===== config.mk =====
export PLATFORM = asap7
export DESIGN_NAME = pc_sequencer
export DESIGN_NICKNAME = d
export VERILOG_FILES = /design/src/rtl/pc_sequencer.sv
export SDC_FILE = /design/constraint.sdc
export NUM_CORES = 1
export LEC_CHECK = 0
export ABC_AREA = 0
export BUFFER_PORTS_ARGS = -buffer_cell BUFx2_ASAP7_75t_R
export CAP_MARGIN = 0
export CORE_ASPECT_RATIO = 1.4
export CORE_MARGIN = 2
export CORE_UTILIZATION = 35
export CORNER = TC
export CTS_CLUSTER_SIZE = 10
export DETAILED_ROUTE_END_ITERATION = 16
export SYNTH_ARGS = -nofsm -noshare
export SYNTH_HDL_FRONTEND = slang
export SYNTH_SLANG_ARGS = --single-unit

===== constraint.sdc =====
# times in ps, capacitances in fF
create_clock -name clk -period 620 [get_ports clk]
set_input_delay 31 -clock clk [delete_from_list [all_inputs] [get_ports clk]]
set_output_delay 31 -clock clk [all_outputs]
set_load 1 [all_outputs]

===== src/rtl/pc_sequencer.sv =====
// pc_sequencer: multi-cycle IF/ID/EX/MEM/WB sequencer that owns the program
// counter, paces fetch and data accesses through explicit memory handshakes and
// produces the IR, register-file and PC write strobes.
module pc_sequencer #(
    parameter logic [31:0] RESET_PC = 32'h0000_0000,
    parameter int unsigned CNT_W    = 32,
    parameter int unsigned TIMEOUT  = 16
) (
    input  logic             clk,
    input  logic             rst,
    input  logic             imem_ack,
    input  logic             dmem_ack,
    input  logic             is_jmp,
    input  logic [31:0]      jmp_pc,
    input  logic             is_mem,
    input  logic             is_store,
    input  logic             halt,
    output logic [31:0]      pc_o,
    output logic             imem_req,
    output logic             ir_we,
    output logic             dmem_req,
    output logic             reg_we,
    output logic [2:0]       state_o,
    output logic [CNT_W-1:0] retired_cnt,
    output logic             err
);

    // Wait counter only has to count 0..TIMEOUT-1.
    localparam int unsigned WAIT_W = (TIMEOUT > 1) ? $clog2(TIMEOUT) : 1;
    localparam logic [WAIT_W-1:0] WAIT_LAST = WAIT_W'(TIMEOUT - 1);

    typedef enum logic [2:0] {
        S_IF   = 3'd0,
        S_ID   = 3'd1,
        S_EX   = 3'd2,
        S_MEM  = 3'd3,
        S_WB   = 3'd4,
        S_HALT = 3'd5
    } state_t;

    state_t            state;
    logic              jmp_q;
    logic              st_q;
    logic [31:0]       tgt_q;
    logic [WAIT_W-1:0] wait_cnt;

    // Strobes are decoded from the current state and the memory acks.
    always_comb begin
        imem_req = (state == S_IF);
        ir_we    = imem_req & imem_ack;
        dmem_req = (state == S_MEM);
        reg_we   = (state == S_WB) & ~st_q & ~jmp_q;
    end

    assign state_o = state;

    // Sequencer FSM: state, PC, retired counter, EX-stage latches and timeout.
    // The wait counter holds the number of ack-less cycles already spent in the
    // current IF/MEM visit, so the TIMEOUT-th miss is detected when it equals
    // TIMEOUT-1; an ack in that same cycle takes priority over the error.
    always_ff @(posedge clk) begin
        if (!rst) begin
            state       <= S_IF;
            pc_o        <= RESET_PC;
            retired_cnt <= '0;
            err         <= 1'b0;
            jmp_q       <= 1'b0;
            st_q        <= 1'b0;
            tgt_q       <= '0;
            wait_cnt    <= '0;
        end else begin
            case (state)
                S_IF: begin
                    if (imem_ack) begin
                        state    <= S_ID;
                        wait_cnt <= '0;
                    end else if (wait_cnt == WAIT_LAST) begin
                        err   <= 1'b1;
                        state <= S_HALT;
                    end else begin
                        wait_cnt <= wait_cnt + WAIT_W'(1);
                    end
                end
                S_ID: begin
                    state <= S_EX;
                end
                S_EX: begin
                    jmp_q <= is_jmp;
                    tgt_q <= jmp_pc & 32'hFFFF_FFFC;
                    st_q  <= is_mem & is_store;
                    if (is_mem) begin
                        state    <= S_MEM;
                        wait_cnt <= '0;
                    end else begin
                        state <= S_WB;
                    end
                end
                S_MEM: begin
                    if (dmem_ack) begin
                        state    <= S_WB;
                        wait_cnt <= '0;
                    end else if (wait_cnt == WAIT_LAST) begin
                        err   <= 1'b1;
                        state <= S_HALT;
                    end else begin
                        wait_cnt <= wait_cnt + WAIT_W'(1);
                    end
                end
                S_WB: begin
                    pc_o        <= jmp_q ? tgt_q : pc_o + 32'd4;
                    retired_cnt <= retired_cnt + CNT_W'(1);
                    wait_cnt    <= '0;
                    state       <= halt ? S_HALT : S_IF;
                end
                S_HALT: begin
                    state <= S_HALT;
                end
                default: begin
                    err   <= 1'b1;
                    state <= S_HALT;
                end
            endcase
        end
    end

endmodule

# Word level (Yosys, flattened, before mapping)
# Index checks and enable logic that the tools add are counted.
[classes]
n_reduce_logical = 5
n_eq_ne = 9
n_mux = 16
add_sub_neg = 3
bitwise = 7
[op_table]
columns = ["cell", "count"]
rows = [
  ["$add A32 B1 Y32 const B", 1],
  ["$add A32 B3 Y32 const B", 1],
  ["$mux W32", 1],
  ["$mux W4", 4],
  ["$pmux W4 S4", 1],
  ["$mux W3", 5],
  ["$pmux W3 S5", 1],
  ["$eq A3 B2 Y1 const B", 2],
  ["$eq A3 B3 Y1 const B", 2],
  ["$ne A2 B2 Y1 const B", 3],
  ["$add A4 B1 Y4 const B", 1],
  ["$and A1 B1 Y1", 4],
  ["$eq A4 B4 Y1 const B", 1],
  ["$reduce_bool A4 Y1", 1],
  ["$reduce_or A4 Y1", 1],
  ["$eq A3 B1 Y1 const B", 1],
  ["$logic_not A3 Y1", 1],
  ["$mux W1", 3],
  ["$not A1 Y1", 3],
  ["$pmux W1 S3", 1],
  ["$reduce_and A3 Y1", 1],
  ["$reduce_and A2 Y1", 1],
]
[totals]
elab_cells = 48
regBits = 104
in_bits = 40
out_inout_bits = 72

# Logic depth before layout (Yosys ltp)
# Gate-level depths: netlist (run 1).
[depth]
depth_word = 4
mapped_depth = 7
mapped_depth_nobuf = 5

# Least setup slack after synthesis (run 1)
# No wires, ideal clock.
[synth_path]
kind = "reg2reg"
startpoint = "register pc_o[5]"
endpoint = "register pc_o[23]"
path_stages_with_launch = 7
t_arrival_ps = 294.9
slack_ps = 304.7
t_required_ps = 599.5
n_path_buf = 1
setup_ps = 20.5
synth_period_minus_slack_ps = 315.3
path_cell_list = "DFFHQNx1 > OR4x1 > BUFx6f > OR4x1 > OR4x1 > NAND3x1 > AND4x2"
[synth_via]
elab_chain_len = 2
[synth_lines]
columns = ["element", "line_no", "source"]
rows = [
  ["start: declaration", "18", "output logic [31:0] pc_o,"],
  ["start signal: assignment", "110", "pc_o <= jmp_q ? tgt_q : pc_o + 32'd4;"],
  ["$add A32 B3 Y32", "110", ""],
  ["$mux W32", "110", ""],
]
# No other way between the ends.
# A chain may end at the register's enable or synchronous reset.

# Final worst setup path (run 1)
[layout_path]
startpoint = "register state[2], in the netlist state_o[2]"
endpoint = "register tgt_q[12]"
[layout_via]
elab_chain_len = 1
[layout_lines]
columns = ["element", "line_no", "source"]
rows = [
  ["start: declaration", "41", "state_t state;"],
  ["start signal: assignment", "113", "state <= halt ? S_HALT : S_IF;"],
  ["$eq A3 B2 Y1", "72", "case (state)"],
  ["end signal: assignment", "89", "tgt_q <= jmp_pc & 32'hFFFF_FFFC;"],
  ["end: declaration", "44", "logic [31:0] tgt_q;"],
]
# No other way between the ends.

==> results of run 1 <==
sequential cells by signal (all words and copies together) (netlist names):
register and count:
retired_cnt 32, pc_o 30, tgt_q 30, wait_cnt 4
state_o 3, err 1, jmp_q 1, st_q 1
cells in the mapped netlist:
cell type               n  area [sq um]
AND2x2_ASAP7_75t_R     31          2.71
AND3x1_ASAP7_75t_R     29          2.54
AND4x1_ASAP7_75t_R      7         0.714
AND4x2_ASAP7_75t_R      1         0.117
AND5x1_ASAP7_75t_R      2         0.233
AO21x1_ASAP7_75t_R     27          2.36
AO221x1_ASAP7_75t_R     3         0.437
AO22x1_ASAP7_75t_R      4         0.525
AO32x1_ASAP7_75t_R      2         0.233
AOI21x1_ASAP7_75t_R    16          1.87
BUFx2_ASAP7_75t_R      46          3.35
BUFx3_ASAP7_75t_R       1        0.0875
BUFx6f_ASAP7_75t_R      2         0.292
DFFHQNx1_ASAP7_75t_R  102          29.7
INVx1_ASAP7_75t_R      82          3.59
NAND2x1_ASAP7_75t_R    49          4.29
NAND3x1_ASAP7_75t_R     1         0.160
NOR2x1_ASAP7_75t_R     16          1.40
NOR3x1_ASAP7_75t_R      2         0.321
OA211x2_ASAP7_75t_R    40          4.67
OA21x2_ASAP7_75t_R     31          3.16
OA22x2_ASAP7_75t_R      9          1.31
OAI21x1_ASAP7_75t_R    16          1.87
OAI22x1_ASAP7_75t_R    12          1.75
OR2x2_ASAP7_75t_R      12          1.05
OR3x1_ASAP7_75t_R      36          3.15
OR4x1_ASAP7_75t_R      36          3.67
OR5x1_ASAP7_75t_R      16          1.87
TIELOx1_ASAP7_75t_R     1        0.0437
XNOR2x2_ASAP7_75t_R    20          3.21
final timing paths:
path | slack, ps | end | from | depth (start not counted)
setup reg to reg | 212 | tgt_q[12] | state_o[2] | 5
setup / recovery | 212 | tgt_q[12] | state_o[2] | 5
hold / removal | 6 | tgt_q[5] | jmp_pc[5] | 3
hold reg to reg | 67 | pc_o[16] | tgt_q[16] | 2
layout make-up:
| class | instances | area (sq um) |
|---|---|---|
| clock buffers | 15 | 1.62 |
| clock inverters | 1 | 0.117 |
| fillers | 1119 | 131 |
| inverters | 82 | 3.59 |
| multi-input cells | 418 | 43.6 |
| flip-flops and latches | 102 | 29.7 |
| well taps | 130 | 3.79 |
| tie cells | 2 | 0.0875 |
| repair buffers | 140 | 10.3 |
kinds of logic (layout without fill, tap and decap cells):
family | count (synthesis) | count (layout) | share of synthesized area [%]
other | 1 | 2 | 0.0542
AOI/OAI and AO/OA | 160 | 160 | 22.5
xor gates and xnor gates | 20 | 20 | 3.97
and+or+nand+nor | 238 | 238 | 27.5
DFF | 102 | 102 | 36.8
buffers and inverters | 131 | 238 | 9.07
metal layers:
metal | track usage, % | vias to the layer above
M1 | - | 2476
M2 | 13.1 | 3317
M3 | 13.0 | 333
M4 | 2.39 | 64
M5 | 1.96 | 0
M6 | 0 | 0
M7 | 0 | -
critical path, stage by stage (launching register included):
cell	delay (ps)
DFFHQNx1_ASAP7_75t_R	106
INVx1_ASAP7_75t_R	43
OR3x1_ASAP7_75t_R	114
BUFx6f_ASAP7_75t_R	61
NAND2x1_ASAP7_75t_R	22
OA211x2_ASAP7_75t_R	29
stage by stage:
stage / hold WS (ps) / cells / util [%]
detailed placement: 66.9 / 845 / 39.8
finish: 6.04 / 890 / 41.5
CTS: 4.56 / 890 / 41.5
global route: 0.528 / 890 / 41.5
global placement: 66.7 / 845 / 39.8
floorplan: 50.4 / 653 / -
power groups by stage:
stage | clock [mW] | sequential [mW] | combinational (mW)
floorplan | 0 | 0.249 | 0.103
global placement | 0 | 0.255 | 0.115
detailed placement | 0 | 0.255 | 0.116
CTS | 0.114 | 0.247 | 0.120
global route | 0.120 | 0.248 | 0.126
finish | 0.113 | 0.247 | 0.119
==> qor.tcl, run 1 <==
set qor(floorplan.die.width_microns) 16.8
set qor(htree_levels) 3
set qor(synth.yosys.seq_area_share_pct) 36.8
set qor(synthToLayoutAreaGrowth_pct) 15.1
set qor(synth_area_per_cell_sq_um) 0.124
set qor(drv_slew) 0
set qor(ys_warn_count) 1
set qor(timing.setup.tns_ps) 0
set qor(post_synth_instance_area_sq_um) 80.7
set qor(startpoint_type) {flip-flop}
set qor(initial_utilization_pct) 36.1
set qor(place.gp.congestion) 0.558
set qor(cp.arrival_ps) 463
set qor(diodes) 0
set qor(critical_path.max_fanout) 33
set qor(post_cts.repair.setup_buffers) 0
set qor(inserted_clock_buffers) 9
set qor(gr-total-overflow) 0
set qor(internal_power_mw) 0.331
set qor(finalHoldViolCount) 0
set qor(drc_errors) 0
set qor(total_number_of_vias) 6190
set qor(cts_tree) {done}
set qor(finalWirelength_microns) 1950
set qor(worstSkewPairLatency_ps) 69
set qor(wl_per_cell_microns) 2.19
set qor(design_power_total_mw) 0.478
set qor(final_min_period_over_clock_period_pct) 65.8
set qor(post_synth_num_cell_types) 30
set qor(detail_route.iter0.violations) 130
set qor(period_minus_slack_ps) 408
set qor(cts_resized) 0
set qor(timing_worst_slew_pin_value_ps) 240
set qor(hp-class) {in2reg}
set qor(run_status) {completed}
set qor(peakVddDrop_v) 0.00146
set qor(drive_above_1_share_pct) 39.5
set qor(dpl_ws_ps) 219
set qor(netlist_instances) 652
set qor(clkPwrFrac_pct) 23.6
set qor(dieHeight_microns) 22.0
set qor(powerDensity_nw_per_um2) 5150
set qor(cts.hold.buffers_added) 29
set qor(yosys_reg_bits) 102
set qor(via_per_inst) 6.96
set qor(dr_wl_m3_microns) 970
set qor(layout_commonest_cell) {BUFx2_ASAP7_75t_R}
set qor(top_ports) 112
set qor(fp.dieArea_sq_um) 370
set qor(layout.cells.most_common_list) {138 x BUFx2_ASAP7_75t_R, 102 x DFFHQNx1_ASAP7_75t_R, 82 x INVx1_ASAP7_75t_R}
set qor(numClockSinks) 102
set qor(topRoutingLayerUsed) {M5}
set qor(hpwl_microns) 1400
set qor(clkSlewWorstSetupHoldPaths_ps) 32
set qor(clock_tree.buffer_depth) 2
set qor(power.switching_fraction_pct) 30.9
set qor(fin_skew_ps) 5.89
set qor(comb_power_share_pct) 24.9
set qor(relative_slew_margins_pct) 25.0
set qor(cts-root-buf) {BUFx4_ASAP7_75t_R}
set qor(grt_pass1_wl_microns) 3050
set qor(worstPathRequired_ps) 676
set qor(std_cell_rows) 65
set qor(maxClockFrequency_ghz) 2.45
set qor(number_of_global_route_vias_before_repair) 5928
set qor(finalSetupViolations) 0
set qor(maxCapViolCount) 0
set qor(static-leakage-power_nw) 88.0
set qor(p_switching_mw) 0.148
set qor(routedLengthm2_microns) 733
set qor(nets) 795
set qor(cp-end-kind) {flip-flop}
set qor(place_area_sq_um) 89.0
set qor(drtPass1Iterations) 4
set qor(p_seq_share_pct) 51.5
set qor(final.setup.worst_slack_ps) 212
set qor(m4WireLength_microns) 183
set qor(gr-usage-all-layers_pct) 6.30
set qor(grt_start_max_net_pins) 64
set qor(criticalPathCategory) {reg2reg}
set qor(place.port_buffers) 107
set qor(route.antenna.remaining_nets) 0
set qor(rsz0062_at_grt) {no}
set qor(final_non_filler_cell_area_sq_um) 92.9
set qor(placeableCoreArea_sq_um) 224
No activity file was read; power rests on OpenSTA's default activity.
==> inputs of run 2 (changes only) <==
==> constraint.sdc (replaced) <==
# times in ps, capacitances in fF
create_clock -name clk -period 420 [get_ports clk]
set_input_delay 21 -clock clk [delete_from_list [all_inputs] [get_ports clk]]
set_output_delay 21 -clock clk [all_outputs]
set_load 1 [all_outputs]
==> qor.tcl, run 2 (synthesis results as in run 1) <==
set qor(setup_slack_reg_to_reg_ps) 70
set qor(maximum_cell_stage_delay_along_the_critical_path_ps) 76
set qor(largest_register_ffs) 32
set qor(criticalPathCategory) {reg2reg}
set qor(std_cell_rows) 65
set qor(grt_pass1_wl_microns) 3060
set qor(top_ports) 112
set qor(number_of_global_route_vias_before_repair) 6095
set qor(route.antenna.remaining_nets) 0
set qor(nFillCells) 1174
set qor(placeableCoreArea_sq_um) 224
set qor(place.gp.congestion) 0.551
set qor(drtPass1Iterations) 4
set qor(hp-class) {in2reg}
set qor(cts.hold.buffers_added) 58
set qor(numClockSinks) 102
set qor(biggestRegsByFlops) {retired_cnt x32, pc_o x30, tgt_q x30}
set qor(rsz0062_at_grt) {no}
set qor(cts_resized) 0
set qor(finalWirelength_microns) 1940
set qor(floorplan.die.width_microns) 16.8
set qor(gr-total-overflow) 0
set qor(finalHoldViolCount) 0
set qor(place.port_buffers) 107
set qor(post_cts.repair.setup_buffers) 0
set qor(nets) 830
set qor(fin_skew_ps) 5.20
set qor(critical_path.max_fanout) 10
set qor(critical-path-slowest-cell) {OR4x1_ASAP7_75t_R}
set qor(layout.cells.most_common_list) {167 x BUFx2_ASAP7_75t_R, 102 x DFFHQNx1_ASAP7_75t_R, 82 x INVx1_ASAP7_75t_R}
set qor(via_per_inst) 6.86
set qor(hpwl_microns) 1420
set qor(cp.arrival_ps) 405
set qor(layout_commonest_cell) {BUFx2_ASAP7_75t_R}
set qor(routedLengthm2_microns) 726
set qor(run_status) {completed}
set qor(detail_route.iter0.violations) 143
set qor(peakVddDrop_v) 0.00181
set qor(cpMostUsedCell) {OR4x1_ASAP7_75t_R}
set qor(maxCapViolCount) 0
set qor(m4WireLength_microns) 172
set qor(diodes) 0
set qor(worstPathRequired_ps) 476
set qor(static-leakage-power_nw) 91.3
set qor(fp.dieArea_sq_um) 370
set qor(cts-root-buf) {BUFx4_ASAP7_75t_R}
set qor(clock_tree.buffer_depth) 2
set qor(drc_errors) 0
set qor(grt_start_max_net_pins) 60
set qor(clkSlewWorstSetupHoldPaths_ps) 31
set qor(path_cells) {OR4x1 -> OR4x1 -> OR4x1 -> NAND3x1 -> AND4x2}
set qor(holdWs_ps) 6.30
set qor(maxClockFrequency_ghz) 2.86
set qor(wl_per_cell_microns) 2.10
set qor(gr-usage-all-layers_pct) 6.32
set qor(largest_register) {retired_cnt}
set qor(relative_slew_margins_pct) 36.1
set qor(startpoint_type) {flip-flop}
set qor(worstSkewPairLatency_ps) 69
set qor(dieHeight_microns) 22.0
set qor(finalSetupViolations) 0
set qor(final_min_period_over_clock_period_pct) 83.2
set qor(timing.setup.tns_ps) 0
set qor(cp-end-kind) {flip-flop}
set qor(powerDensity_nw_per_um2) 7450
set qor(total_number_of_vias) 6350
set qor(drive_above_1_share_pct) 42.1
set qor(initial_utilization_pct) 36.1
set qor(htree_levels) 3
set qor(timing_worst_slew_pin_value_ps) 205
set qor(dr_wl_m3_microns) 974
set qor(cts_tree) {done}
set qor(drv_slew) 0
set qor(inserted_clock_buffers) 9
set qor(synthToLayoutAreaGrowth_pct) 18.5
set qor(period_minus_slack_ps) 350
[run 2: cell types whose count changed in the layout (fill, tap and decap cells not counted), sizes merged]
| cell | previous run | this run |
|---|---|---|
| BUF | 155 | 190 |
[run 2: layout make-up]
class                   count  area [sq um]  share of cell area [%]
well taps                 130          3.79                    3.96
clock inverters             1         0.117                   0.122
repair buffers            175          13.1                    13.7
flip-flops and latches    102          29.7                    31.1
clock buffers              15          1.62                    1.69
tie cells                   2        0.0875                  0.0915
multi-input cells         418          43.6                    45.6
inverters                  82          3.59                    3.75
[run 2: final timing paths]
path / startpoint / endpoint / cells after the start
worst min-delay path: jmp_pc[26] / tgt_q[26] / 3
worst max register to register: pc_o[5] / pc_o[23] / 5
worst max-delay path: pc_o[5] / pc_o[23] / 5
worst min register to register: tgt_q[24] / pc_o[24] / 2
[run 2: worst max-delay path, delay by kind of cell, from the launching register on]
family | cells | cell delay (ps)
DFF | 1 | 75
and+or+nand+nor | 5 | 260
[run 2: power by group]
group          total [mW]  internal, mW  switching [mW]
clock               0.166        0.0681          0.0978
combinational       0.185        0.0920          0.0929
sequential          0.361         0.333          0.0278
total               0.712         0.494           0.218
[run 2: layer usage]
layer | vias up | share of wire [%] | GRT usage (%)
M1 | 2546 | - | -
M2 | 3409 | 37 | 13.0
M3 | 332 | 50 | 13.4
M4 | 63 | 8.9 | 2.14
M5 | 0 | 3.3 | 1.96
M6 | 0 | 0 | 0
M7 | - | 0 | 0
[run 2: metrics by stage]
stage	setup WS, ps	util, %	power [mW]	instance area, sq um	std cells
detailed placement	74.2	40.1	0.550	89.7	851
floorplan	105	-	0.519	80.8	653
finish	70.4	42.8	0.712	95.6	925
CTS	72.9	42.8	0.716	95.6	925
global placement	76.4	40.1	0.549	89.7	851
global route	64.1	42.8	0.735	95.6	925
==> inputs of run 3 (changes only) <==
--- a/config.mk
+++ b/config.mk
@@ -5,7 +5,7 @@
 export SDC_FILE = /design/constraint.sdc
 export NUM_CORES = 1
 export LEC_CHECK = 0
-export ABC_AREA = 0
+export ABC_AREA = 1
 export BUFFER_PORTS_ARGS = -buffer_cell BUFx2_ASAP7_75t_R
 export CAP_MARGIN = 0
 export CORE_ASPECT_RATIO = 1.4
==> constraint.sdc (replaced) <==
# times in ps, capacitances in fF
create_clock -name clk -period 365 [get_ports clk]
set_input_delay 18.25 -clock clk [delete_from_list [all_inputs] [get_ports clk]]
set_output_delay 18.25 -clock clk [all_outputs]
set_load 1 [all_outputs]
==> qor.tcl, run 3 <==
set qor(run_status) {completed}
set qor(gr-total-overflow) 0
set qor(largest_register_ffs) 32
set qor(initial_utilization_pct) 35.7
set qor(grt_start_max_net_pins) 66
set qor(placeableCoreArea_sq_um) 264
set qor(critical_path_cell_count) 6
set qor(via_per_inst) 6.23
set qor(path_cells) {INVx3 -> AND3x1 -> BUFx6f -> BUFx6f -> AND3x1 -> BUFx2}
set qor(grt_pass1_wl_microns) 3490
set qor(floorplan.die.width_microns) 17.9
set qor(post-route-util_pct) 42.5
set qor(final_min_period_over_clock_period_pct) 92.6
set qor(total_number_of_vias) 7069
set qor(dieHeight_microns) 23.4
set qor(critical_path.max_fanout) 31
set qor(maximum_cell_stage_delay_along_the_critical_path_ps) 82
set qor(place.port_buffers) 107
set qor(async_flop_share_pct) 0
set qor(post_synth_instance_area_sq_um) 94.3
set qor(peakVddDrop_v) 0.00288
set qor(timing_worst_slew_pin_value_ps) 190
set qor(detail_route.iter0.violations) 108
set qor(synth.area.top_cells) {DFFHQNx1_ASAP7_75t_R 32%, NAND2x1_ASAP7_75t_R 9.6%, NOR2x1_ASAP7_75t_R 8.8%}
set qor(fin_skew_ps) 5.42
set qor(powerDensity_nw_per_um2) 9510
set qor(dr_wl_m3_microns) 1170
set qor(drive_above_1_share_pct) 38.8
set qor(rsz0062_at_grt) {no}
set qor(gr-usage-m3_pct) 14.3
set qor(synthToLayoutAreaGrowth_pct) 18.9
set qor(diodes) 0
set qor(drtPass1Iterations) 4
set qor(maxCapViolCount) 0
set qor(finalSetupViolations) 0
set qor(ys_warn_count) 1
set qor(hp-class) {in2reg}
set qor(worstSkewPairLatency_ps) 69
set qor(synth_area_per_cell_sq_um) 0.116
set qor(cts-root-buf) {BUFx4_ASAP7_75t_R}
set qor(drv_slew) 0
set qor(gr-usage-all-layers_pct) 6.42
set qor(cts_tree) {done}
set qor(synth.cells.most_frequent) {117 x INVx1_ASAP7_75t_R, 103 x NAND2x1_ASAP7_75t_R, 102 x DFFHQNx1_ASAP7_75t_R}
set qor(finalWirelength_microns) 2220
set qor(criticalPathCategory) {reg2out}
set qor(cp.arrival_ps) 320
set qor(worstPathRequired_ps) 347
set qor(post_synth_top_area_share_pct) 31.5
set qor(biggestRegsByFlops) {retired_cnt x32, pc_o x30, tgt_q x30}
set qor(synthFlopType) {DFFHQNx1_ASAP7_75t_R}
set qor(netlist_instances) 811
set qor(htree_levels) 3
set qor(synth.yosys.seq_area_share_pct) 31.5
set qor(numClockSinks) 102
set qor(number_of_global_route_vias_before_repair) 6882
set qor(critical-path-slowest-cell) {DFFHQNx1_ASAP7_75t_R}
set qor(wl_per_cell_microns) 1.96
set qor(layout.cells.most_common_list) {191 x BUFx2_ASAP7_75t_R, 116 x INVx1_ASAP7_75t_R, 103 x NAND2x1_ASAP7_75t_R}
set qor(startpoint_type) {flip-flop}
set qor(yosys_reg_bits) 102
set qor(grtUsagem4_pct) 1.90
set qor(post-synth-top-count-cell) {INVx1_ASAP7_75t_R}
set qor(gr-max-usage-layer) {M3}
set qor(cp_top_family) {buffers and inverters}
set qor(cp-end-kind) {primary output}
set qor(nets) 1028
set qor(drc_errors) 0
set qor(relative_slew_margins_pct) 40.7
set qor(critical_path_buf_inv_count) 4
set qor(clkSlewWorstSetupHoldPaths_ps) 31
set qor(timing.setup.tns_ps) 0
set qor(synth_area_leader_cell) {DFFHQNx1_ASAP7_75t_R}
set qor(static-leakage-power_nw) 102
set qor(post_synth_num_cell_types) 35
set qor(routedLengthm2_microns) 834
set qor(finalHoldViolCount) 0
set qor(m4WireLength_microns) 133
set qor(std_cell_rows) 71
set qor(route.antenna.remaining_nets) 0
set qor(clock_tree.buffer_depth) 2
set qor(layout_commonest_cell) {BUFx2_ASAP7_75t_R}
set qor(hpwl_microns) 1680
set qor(period_minus_slack_ps) 338
set qor(fp.dieArea_sq_um) 419
set qor(maxClockFrequency_ghz) 2.96
set qor(worst_hold_path.num_cells) 4
set qor(largest_register) {retired_cnt}
set qor(place.gp.congestion) 0.538
set qor(top_ports) 112
set qor(inserted_clock_buffers) 9
set qor(timing.reg2reg.worst_path_depth) 6
set qor(global_route.usage.m2_pct) 12.7
[run 3: cell types whose count changed after synthesis, sizes merged, moves of 21 or more]
cell and change:
OR3 -33, AOI21 +21, OAI21 +27, OA211 -23, NAND2 +63, NOR2 +87
INV +47, OA21 +41, OR4 -34
[run 3: cells by family (layout without fill, tap and decap cells)]
logic type	count (synthesis)	after routing	share of synthesized area, %
buf+inv	164	345	9.26
simple gates	315	315	32.8
other cells	1	2	0.0464
flops	102	102	31.5
xor+xnor	3	3	0.510
compound gates	226	226	25.8
[run 3: report_power, final]
group / internal, mW / total, mW / switching, mW
registers: 0.420 / 0.454 / 0.0340
clock network: 0.0760 / 0.190 / 0.114
logic: 0.192 / 0.422 / 0.230
total: 0.688 / 1.07 / 0.378
[run 3: cell type report]
class / count / area (sq um)
tap: 142 / 4.14
clock inverter: 2 / 0.146
clock buffer: 14 / 1.55
inverter: 129 / 5.86
multi-input combinational: 544 / 55.8
tie: 2 / 0.0875
sequential: 102 / 29.8
fill: 1472 / 152
timing repair buffer: 200 / 14.8
[run 3: final timing paths]
kind | startpoint | end | slack (ps)
worst max-delay path | state_o[2] | reg_we | 27
worst min-delay path | is_jmp | jmp_q | 3
worst max register to register | state_o[2] | tgt_q[23] | 57
worst min register to register | err | err | 54
[run 3: metrics by stage]
step	std cells	setup WS [ps]	hold WS [ps]	power [mW]	cell area, sq um
after floorplan	812	112	29.1	0.813	94.4
after global placement	1036	67.7	45.7	0.869	104
after detailed placement	1036	67.7	45.5	0.870	104
after CTS	1130	21.2	0.132	1.07	112
after global routing	1135	11.2	0.300	1.11	112
final	1135	27.1	2.82	1.07	112
[run 3: layer usage]
layer  up-vias  share of wire, %
M1        2943                 -
M2        3802                38
M3         248                53
M4          76               6.0
M5           0               3.6
M6           0                 0
M7           -                 0
[run 3: tightest hold or removal path, cell delays in order]
cell	delay, ps
BUFx2_ASAP7_75t_R	15
BUFx2_ASAP7_75t_R	18
BUFx2_ASAP7_75t_R	18
OA21x2_ASAP7_75t_R	22
[run 3: repair_timing]
| item | in CTS | in global routing |
|---|---|---|
| setup buffers | 0 | 0 |
| hold buffers | 78 | 5 |
| gates resized for setup | 0 | 0 |
| hold endpoints to repair | 36 | 5 |
| endpoints found under the setup margin | 0 | 0 |
